--- src/rtl/dmem_arbiter.sv ---
// Two-port round-robin arbiter and one-shot sequencer in front of the single-ported DataMemory.
// Each access is issued for one cycle and answered with a registered response one cycle later.
module dmem_arbiter #(
  parameter int SIZE = 32
) (
  input  logic        CLK,
  input  logic        RST,
  input  logic        req0,
  input  logic        req1,
  input  logic        we0,
  input  logic        we1,
  input  logic        byte0,
  input  logic        byte1,
  input  logic [31:0] addr0,
  input  logic [31:0] addr1,
  input  logic [31:0] wdata0,
  input  logic [31:0] wdata1,
  output logic        gnt0,
  output logic        gnt1,
  output logic        rvalid0,
  output logic        rvalid1,
  output logic [31:0] rdata0,
  output logic [31:0] rdata1,
  output logic        err0,
  output logic        err1,
  output logic [31:0] mem_A,
  output logic [31:0] mem_WD,
  output logic        mem_ByteORword,
  output logic        mem_ByteORwordS,
  output logic        mem_MemWrite,
  output logic        mem_EN,
  input  logic [31:0] mem_RD
);

  typedef enum logic [1:0] {IDLE, ISSUE, RESP} state_t;

  state_t      state_q, state_d;
  logic        last;
  logic        cmd_we, cmd_byte, cmd_id, cmd_err;
  logic [31:0] cmd_addr, cmd_wdata;
  logic [31:0] rsp_data;

  logic        sel;
  logic        win_we, win_byte;
  logic [31:0] win_addr, win_wdata;

  // Misaligned words and anything past the end of the array never reach the memory.
  function automatic logic access_err(input logic is_byte, input logic [31:0] a);
    if (is_byte) return (a >= 32'(4 * SIZE));
    return (a[1:0] != 2'b00) || (a[31:2] >= 30'(SIZE));
  endfunction

  // On a tie the port that did not win last time goes first.
  assign sel       = (req0 && req1) ? ~last : req1;
  assign win_we    = sel ? we1    : we0;
  assign win_byte  = sel ? byte1  : byte0;
  assign win_addr  = sel ? addr1  : addr0;
  assign win_wdata = sel ? wdata1 : wdata0;

  always_ff @(posedge CLK or negedge RST) begin
    if (!RST) begin
      state_q   <= IDLE;
      last      <= 1'b1;
      cmd_we    <= 1'b0;
      cmd_byte  <= 1'b0;
      cmd_id    <= 1'b0;
      cmd_err   <= 1'b0;
      cmd_addr  <= '0;
      cmd_wdata <= '0;
      rsp_data  <= '0;
    end else begin
      state_q <= state_d;
      if (state_q == IDLE && (req0 || req1)) begin
        cmd_we    <= win_we;
        cmd_byte  <= win_byte;
        cmd_addr  <= win_addr;
        cmd_wdata <= win_wdata;
        cmd_id    <= sel;
        cmd_err   <= access_err(win_byte, win_addr);
        last      <= sel;
      end
      if (state_q == ISSUE)
        rsp_data <= (!cmd_err && !cmd_we) ? mem_RD : '0;
    end
  end

  always_comb begin
    state_d         = state_q;
    gnt0            = 1'b0;
    gnt1            = 1'b0;
    rvalid0         = 1'b0;
    rvalid1         = 1'b0;
    err0            = 1'b0;
    err1            = 1'b0;
    rdata0          = '0;
    rdata1          = '0;
    mem_A           = '0;
    mem_WD          = '0;
    mem_ByteORword  = 1'b0;
    mem_ByteORwordS = 1'b0;
    mem_MemWrite    = 1'b0;
    mem_EN          = 1'b0;
    case (state_q)
      IDLE: begin
        if (req0 || req1) state_d = ISSUE;
      end
      ISSUE: begin
        gnt0            = ~cmd_id;
        gnt1            = cmd_id;
        mem_A           = cmd_addr;
        mem_WD          = cmd_wdata;
        mem_ByteORword  = cmd_byte & ~cmd_we;
        mem_ByteORwordS = cmd_byte & cmd_we;
        mem_EN          = ~cmd_err;
        mem_MemWrite    = cmd_we & ~cmd_err;
        state_d         = RESP;
      end
      RESP: begin
        if (cmd_id) begin
          rvalid1 = 1'b1;
          err1    = cmd_err;
          rdata1  = rsp_data;
        end else begin
          rvalid0 = 1'b1;
          err0    = cmd_err;
          rdata0  = rsp_data;
        end
        state_d = IDLE;
      end
      default: state_d = IDLE;
    endcase
  end

endmodule

--- config.mk ---
export PLATFORM = ihp-sg13g2
export DESIGN_NAME = dmem_arbiter
export DESIGN_NICKNAME = d
export VERILOG_FILES = /design/src/rtl/dmem_arbiter.sv
export SDC_FILE = /design/constraint.sdc
export NUM_CORES = 1
export LEC_CHECK = 0
export ABC_AREA = 1
export BUFFER_PORTS_ARGS = -buffer_cell sg13g2_buf_2
export CAP_MARGIN = 5
export CORE_ASPECT_RATIO = 1.1
export CORE_MARGIN = 35
export CORE_UTILIZATION = 32
export DETAILED_ROUTE_END_ITERATION = 7
export SYNTH_ARGS = -nofsm -noshare
export SYNTH_HDL_FRONTEND = slang
export SYNTH_SLANG_ARGS = --single-unit
export TNS_END_PERCENT = 1
--- constraint.sdc ---
create_clock -name CLK -period 1 [get_ports CLK]
set_clock_uncertainty 0.1 [all_clocks]
set_input_delay 0.2 -clock CLK [delete_from_list [all_inputs] [get_ports CLK]]
set_output_delay 0.2 -clock CLK [all_outputs]
set_load 0.03 [all_outputs]
* Word level (Yosys, flattened, before mapping)
Index checks and enable logic that the tools add are counted.
Storage, ports and cells: register bits 103, input bits 168
Cells by class: magnitude comparators 2, equality and inequality tests 3, multiplexer cells 32, bitwise gates (word level) 7, reduce and logical (&&, ||, !) cells 9
Operators with widths (number):
- 32-bit 2-to-1 mux | 9
- 32-bit by 8-bit >= comparator with 1-bit output (second input constant) | 1
- 30-bit by 6-bit >= comparator with 1-bit output (second input constant) | 1
- 1-bit 2-to-1 mux | 21
- 1-bit NOT | 4
- 2-bit one-hot mux with 2 select lines | 1
- 1-bit bitwise AND | 3
- 1-bit logical AND | 3
- 2-bit by 1-bit equality test with 1-bit output (second input constant) | 1
- 2-bit equality test (second input constant) | 1
- 1-bit logical NOT | 2
- 2-bit logical NOT | 1
- 1-bit logical OR | 2
- 2-bit 2-to-1 mux | 1
- 2-bit by 1-bit inequality test with 1-bit output (second input constant) | 1
- 2-bit nonzero test | 1

* Longest topological paths before layout
Gate-level depths: netlist of the first run.
depth in word-level cells 6, mapped depth 12, mapped depth without buffers 10

* Worst setup path before layout of the first run
No wires, ideal clock.
kind register to output, start register state_q[0], end output rdata0[10], arrival 1.022 ns, required time 0.700 ns, setup slack -0.322 ns, cell stages (with the launch flop) 7, buffers on the path 1, path through dfrbpq_1 -> inv_1 -> nand2_1 -> nor2_1 -> inv_1 -> buf_1 -> nor2_1
Between the ends: longest elaborated chain between the ends 2
Ends and longest elaborated chain:
- start: declaration | line 37 | state_t state_q, state_d;
- start signal: assignment | line 72 | state_q <= state_d;
- 2-bit equality test | line 103 | case (state_q)
- 32-bit 2-to-1 mux | line 103
- end: declaration | line 22 | output logic [31:0] rdata0,
No other way between the ends.

* Worst setup path after layout of the first run
start register state_q[0], end output mem_WD[5]
Between the ends: longest elaborated chain between the ends 2
Ends and longest elaborated chain:
- 2-bit by 1-bit equality test with 1-bit output | line 103
- 32-bit 2-to-1 mux | line 103
- end: declaration | line 27 | output logic [31:0] mem_WD,
No other way between the ends.

==> flow_summary.ini, run 1 <==
[routing]
drcViolationCount = 0
via_count = 6877
wire_per_inst_um = 33.8
wl_um = 42700
firstDrtPassIters = 4
ant_nets = 0
via_per_inst = 5.44
dr.first_iter.drc_count = 495

[setup_path]
cp-endpoint = mem_WD[5]
worst_ep_arrival_time_ns = 1.19
reg2regPathDepth = 11
r2r-start = state_q[0]
cp-startpoint = state_q[0]
end_kind = primary output
critPathKind = reg2out
critPathMaxFanout = 8
r2r-end = rsp_data[16]
crit_required_ns = 0.70
start_kind = flip-flop
r2r_setup_slack_ns = -0.27

[floorplan]
num_rows = 48
io_pins = 306
die_w_um = 240
nWellTaps = 0
coreArea_um2 = 30700
start_util_pct = 33.0
die-area_um2 = 61600
die_h_um = 257

[yosys]
ys_ff_latch = 103
synth_compound_area_share_pct = 8.82
yosys_warnings = 1
synth_comb_area_leader = simple AND/OR/NAND/NOR gates
synth_mux_area_share_pct = 0.714
synth-xor-area-share_pct = 0
dominantRegCellSynth = dfrbpq_1
synth_fp_nets = 881
netlist_area_um2 = 10200
ys_types = 21
synth_area_per_cell_um2 = 14.2
synthSimpleGateAreaFrac_pct = 31.6
synthCells = 713
ys_seq_area_share_pct = 49.7

[power_and_ir_drop]
ir_drop_v = 0.0155
powerDensity_nw_per_um2 = 1100
comb_power_share_pct = 44.4
p_leak_uw = 0.970
clock_power_share_pct = 17.7
total_power_uw = 20700
p_int_uw = 14500
swShare_pct = 29.7
switchingPower_uw = 6140
power_frac_seq_pct = 38.0

[timing]
fin_crit_sh_pct = 149
timing.final.max_slew_violations = 0
setup_violations = 239
rsz0062_at_grt = yes
drv_fanout = 1
tightest_slew_ns = 0.253
hold_viol = 0
fin_crit_ns = 1.49
setup_ws_ns = -0.495
fmaxAchievable_ghz = 0.669
timing.slew.headroom_pct = 89.9

[layout]
n_antenna_cell = 0
nets = 1424
drive_gt1_share_pct = 41.9
syn_to_final_growth_pct = 85.6

[hold_path]
hp-class = in2reg
hold_depth = 3

[grt]
track_usage_pct = 8.60
antenna_found_initial = 0
grt_max_degree = 17
grt_pass1_wl_um = 57600
grt_pass1_vias = 7082
grt.overflow.total = 0

[clock_network]
insertion_delay_ns = 0.30
htreeDepth = 4
numCtsBuffers = 17
clk_pin_slew_ns = 0.03
cts_buffer_depth = 2
cts_root_buf = buf_8
cts.sinks = 103
cts_tree = done

[outcome]
status = finished, violations left
violations = max-fanout violations, negative setup slack

[place]
io_buffers = 305
gp_congestion = 0.594
post-dp-hpwl_um = 30900
dp_slack_ns = -0.313

[run]
drv_cap = 0
==> power groups by stage <==
stage          combinational [uW]  clock (uW)  sequential (uW)
3_5_place_dp                 7090           0             7860
3_3_place_gp                 6970           0             7870
6_report                     9170        3650             7850
5_1_grt                      9780        3850             7940
2_1_floorplan                4160           0             7730
4_1_cts                      8380        3720             7830
==> worst max-delay path, stage by stage (launching register included) <==
cell	delay (ns)
dfrbpq_1	0.18
buf_1	0.07
inv_2	0.04
nor2_2	0.09
inv_4	0.08
buf_16	0.10
buf_2	0.09
nor2b_1	0.10
buf_2	0.16
==> synth_stat cells, types with 2 or more instances <==
cell / n / area [um^2]
a21oi_1: 27 / 245
a22oi_1: 16 / 174
buf_1: 22 / 160
buf_2: 12 / 109
buf_4: 3 / 43.5
buf_8: 10 / 236
dfrbpq_1: 103 / 5050
inv_1: 66 / 359
inv_2: 2 / 14.5
mux2_1: 4 / 72.6
nand2_1: 112 / 813
nand2_2: 7 / 76.2
nand2b_1: 36 / 327
nand3_1: 64 / 581
nor2_1: 105 / 762
nor2_2: 5 / 54.4
nor2b_1: 63 / 572
nor3_1: 3 / 27.2
o21ai_1: 51 / 463
==> metrics by stage <==
step           area, um^2  instances  utilization [%]  setup TNS (ns)  hold WS (ns)
3_3_place_gp        14400       1125             47.0          -42.91         0.189
4_1_cts             18200       1263             59.3          -75.17       0.00167
2_1_floorplan       10500        713                -          -10.61         0.179
5_1_grt             18900       1263             61.3          -95.10       0.00806
6_report            18900       1263             61.3          -73.86        0.0254
3_5_place_dp        14400       1125             47.0          -44.15         0.195
==> registers in the layout (all words and copies together), names as in the netlist <==
| register | flops |
|---|---|
| cmd_addr | 32 |
| cmd_wdata | 32 |
| rsp_data | 32 |
| state_q | 2 |
| cmd_byte | 1 |
| cmd_err | 1 |
| cmd_id | 1 |
| cmd_we | 1 |
| last | 1 |
==> kinds of logic after synthesis <==
family / Yosys count
DFF: 103
and+or+nand+nor: 395
AOI/OAI and AO/OA: 95
buffers and inverters: 116
muxes: 4
==> how the worst min path moves through the flow <==
stage	start	to	slack (ns)
finish	wdata1[17]	cmd_wdata[17]	0.03
CTS	wdata1[17]	cmd_wdata[17]	0.002
floorplan	cmd_addr[0]	cmd_addr[0]	0.18
global route	wdata1[17]	cmd_wdata[17]	0.008
detailed placement	cmd_addr[11]	cmd_addr[11]	0.20
global placement	cmd_addr[10]	cmd_addr[10]	0.19
==> per-layer routing <==
metal   GRT usage [%]  up-vias  wire length, um
Metal2           21.7     3221            23400
Metal5              0        -                0
Metal3           13.1      234            17500
Metal1              -     3422                -
Metal4          0.614        0             1770
==> layout by cell type, fill, tap and decap left out <==
cell / synthesis / routed
a21oi_2: 1 / 1
nand2_2: 7 / 8
buf_16: 0 / 22
mux2_1: 4 / 4
o21ai_1: 51 / 51
buf_2: 12 / 221
a22oi_1: 16 / 16
buf_4: 3 / 41
buf_8: 10 / 124
nor2b_2: 0 / 29
inv_4: 1 / 4
nand2_1: 112 / 111
nor2b_1: 63 / 34
nand3_1: 64 / 64
dlygate4sd3_1: 0 / 107
inv_2: 2 / 2
nor2_2: 5 / 74
nor3_2: 0 / 3
nor2_1: 105 / 36
buf_1: 22 / 73
a21oi_1: 27 / 27
dfrbpq_1: 103 / 103
nand2b_1: 36 / 36
inv_1: 66 / 72
==> layout make-up <==
type | count | area (um^2)
clock buffer | 17 | 749
timing repair buffer | 571 | 8050
sequential | 103 | 5050
clock inverter | 9 | 49.0
inverter | 69 | 401
fill | 1514 | 11900
multi-input combinational | 494 | 4560
==> timing repair <==
action,CTS,global route
hold endpoints to repair,70,0
resized for setup,182,86
gates cloned,0,0
hold buffers,107,0
setup buffers,6,0
setup endpoints to repair,240,239
pin swaps,12,6
Note: power is estimated with default switching activity, not from simulation.
==> inputs of run 2 (changes only) <==
--- a/config.mk
+++ b/config.mk
@@ -9,7 +9,7 @@
 export BUFFER_PORTS_ARGS = -buffer_cell sg13g2_buf_2
 export CAP_MARGIN = 5
 export CORE_ASPECT_RATIO = 1.1
-export CORE_MARGIN = 35
+export CORE_MARGIN = 20
 export CORE_UTILIZATION = 32
 export DETAILED_ROUTE_END_ITERATION = 7
 export SYNTH_ARGS = -nofsm -noshare
==> run 2 against run 1 <==
The run still ends with max-fanout violations, negative setup slack unresolved. Worst hold slack got worse by 0.0074 ns. Critical path depth fell by 1. Non-clock buffer count down 10.
==> flow_summary.ini, run 2 (synthesis gave the netlist of run 1 again) <==
[clock_network]
cts_buffer_depth = 2
htreeDepth = 4
cts_tree = done
insertion_delay_ns = 0.30
numCtsBuffers = 17
cts_root_buf = buf_8
clk_pin_slew_ns = 0.03
cts.sinks = 103

[layout]
n_antenna_cell = 0
final_common_cell = buf_2
syn_to_final_growth_pct = 76.9
nets = 1414
layout_common_cells = buf_2 (243), nand2_1 (110), dfrbpq_1 (101), dlygate4sd3_1 (101), buf_8 (74)
utilization_pct = 58.4
drive_gt1_share_pct = 40.5
reg_top3 = cmd_addr: 32 flops, cmd_wdata: 32 flops, rsp_data: 32 flops

[routing]
wl_um = 35500
via_per_inst = 5.23
firstDrtPassIters = 4
wl_metal2_um = 19500
via_count = 6559
drcViolationCount = 0
ant_nets = 0
dr.first_iter.drc_count = 283
wire_per_inst_um = 28.3
dr_wl_metal4_um = 1260
wl_metal3_um = 14700

[timing]
rsz0062_at_grt = yes
setup_violations = 228
fmaxAchievable_ghz = 0.680
timing.final.max_slew_violations = 0
hold_viol = 0
fin_tns_setup_ns = -59.94
setup_ws_ns = -0.470
fin_crit_ns = 1.47
tightest_slew_ns = 0.230
drv_fanout = 1
timing.slew.headroom_pct = 90.8
fin_crit_sh_pct = 147

[grt]
grt_busiest_layer = Metal2
use_metal2_pct = 24.9
antenna_found_initial = 0
track_usage_pct = 9.63
grt_pass1_wl_um = 50800
metal3_usage_pct = 14.6
grt_pass1_vias = 6761
grt.overflow.total = 0
grt_max_degree = 17
grtUsagemetal4_pct = 0.281

[setup_path]
critPathMaxFanout = 7
worst_ep_arrival_time_ns = 1.17
critPathKind = reg2out
crit_required_ns = 0.70
reg2regPathDepth = 10
start_kind = flip-flop
end_kind = primary output

[floorplan]
die-area_um2 = 47600
nWellTaps = 0
die_w_um = 210
io_pins = 306
num_rows = 48
die_h_um = 227
start_util_pct = 33.0
coreArea_um2 = 30700

[outcome]
violations = max-fanout violations, negative setup slack
status = finished, violations left

[place]
post-dp-hpwl_um = 26300
gp_congestion = 0.620
io_buffers = 305

[hold_path]
hold_depth = 3
hp-class = in2reg

[power_and_ir_drop]
switchingPower_uw = 5760
power_frac_seq_pct = 40.3
comb_power_share_pct = 40.9
p_int_uw = 13700
total_power_uw = 19400
p_leak_uw = 0.991
swShare_pct = 29.6
clock_power_share_pct = 18.8
powerDensity_nw_per_um2 = 1080
ir_drop_v = 0.0258

[run]
drv_cap = 0
==> run 2: cell count changes in the layout (fill, tap and decap cells not counted), sizes merged <==
cell         delta
dlygate4sd3     -6
buf             -4
==> run 2: worst paths after layout <==
kind / to / slack [ns] / startpoint
max: rdata0[31] / -0.47 / state_q[1]
min: cmd_wdata[24] / 0.02 / wdata0[24]
max reg2reg: cmd_err / -0.21 / last
min reg2reg: cmd_addr[9] / 0.20 / cmd_addr[9]
max in group asynchronous: rsp_data[10] / 0.29 / RST
min in group asynchronous: cmd_wdata[25] / 0.09 / RST
==> run 2: metrics by stage <==
stage,cell area [um^2],cells,hold slack [ns],setup slack [ns]
6_report,18000,1253,0.0180,-0.470
5_1_grt,18000,1253,0.00102,-0.552
4_1_cts,17700,1247,0.00000278,-0.451
3_5_place_dp,14600,1121,0.194,-0.287
3_3_place_gp,14600,1120,0.193,-0.263
2_1_floorplan,10500,713,0.179,-0.119
==> run 2: repair_timing <==
action,CTS,global route
hold buffers,97,4
hold endpoints to repair,69,4
gates resized for setup,120,26
endpoints found under the setup margin,233,239
pin swaps,3,2
setup buffers,3,2
==> run 2: final cells by class <==
type                            instances  area [um^2]
Fill cell                            1608        12800
Timing Repair Buffer                  561         7240
Sequential cell                       103         5050
Multi-Input combinational cell        494         4480
Clock buffer                           17          749
Inverter                               69          399
Clock inverter                          9         49.0
==> run 2: layer usage <==
metal   share of wire (%)  vias to the layer above
Metal2                 55                     2998
Metal4                3.5                        0
Metal5                  0                        -
Metal1                  -                     3403
Metal3                 41                      158
==> run 2: critical path: stages, from the launching register on <==
cell and delay (ns):
dfrbpq_2 0.19, buf_1 0.07, nand2_2 0.07, nor2_2 0.12, inv_4 0.08, buf_4 0.11
nor2_1 0.09, buf_2 0.14
==> run 2: power by group through the flow <==
stage,clock (uW),combinational [uW],sequential (uW)
after floorplan,0,4160,7730
after global placement,0,7250,7870
after detailed placement,0,7300,7870
after CTS,3740,7840,7830
after global routing,3880,8550,7930
final,3660,7960,7830
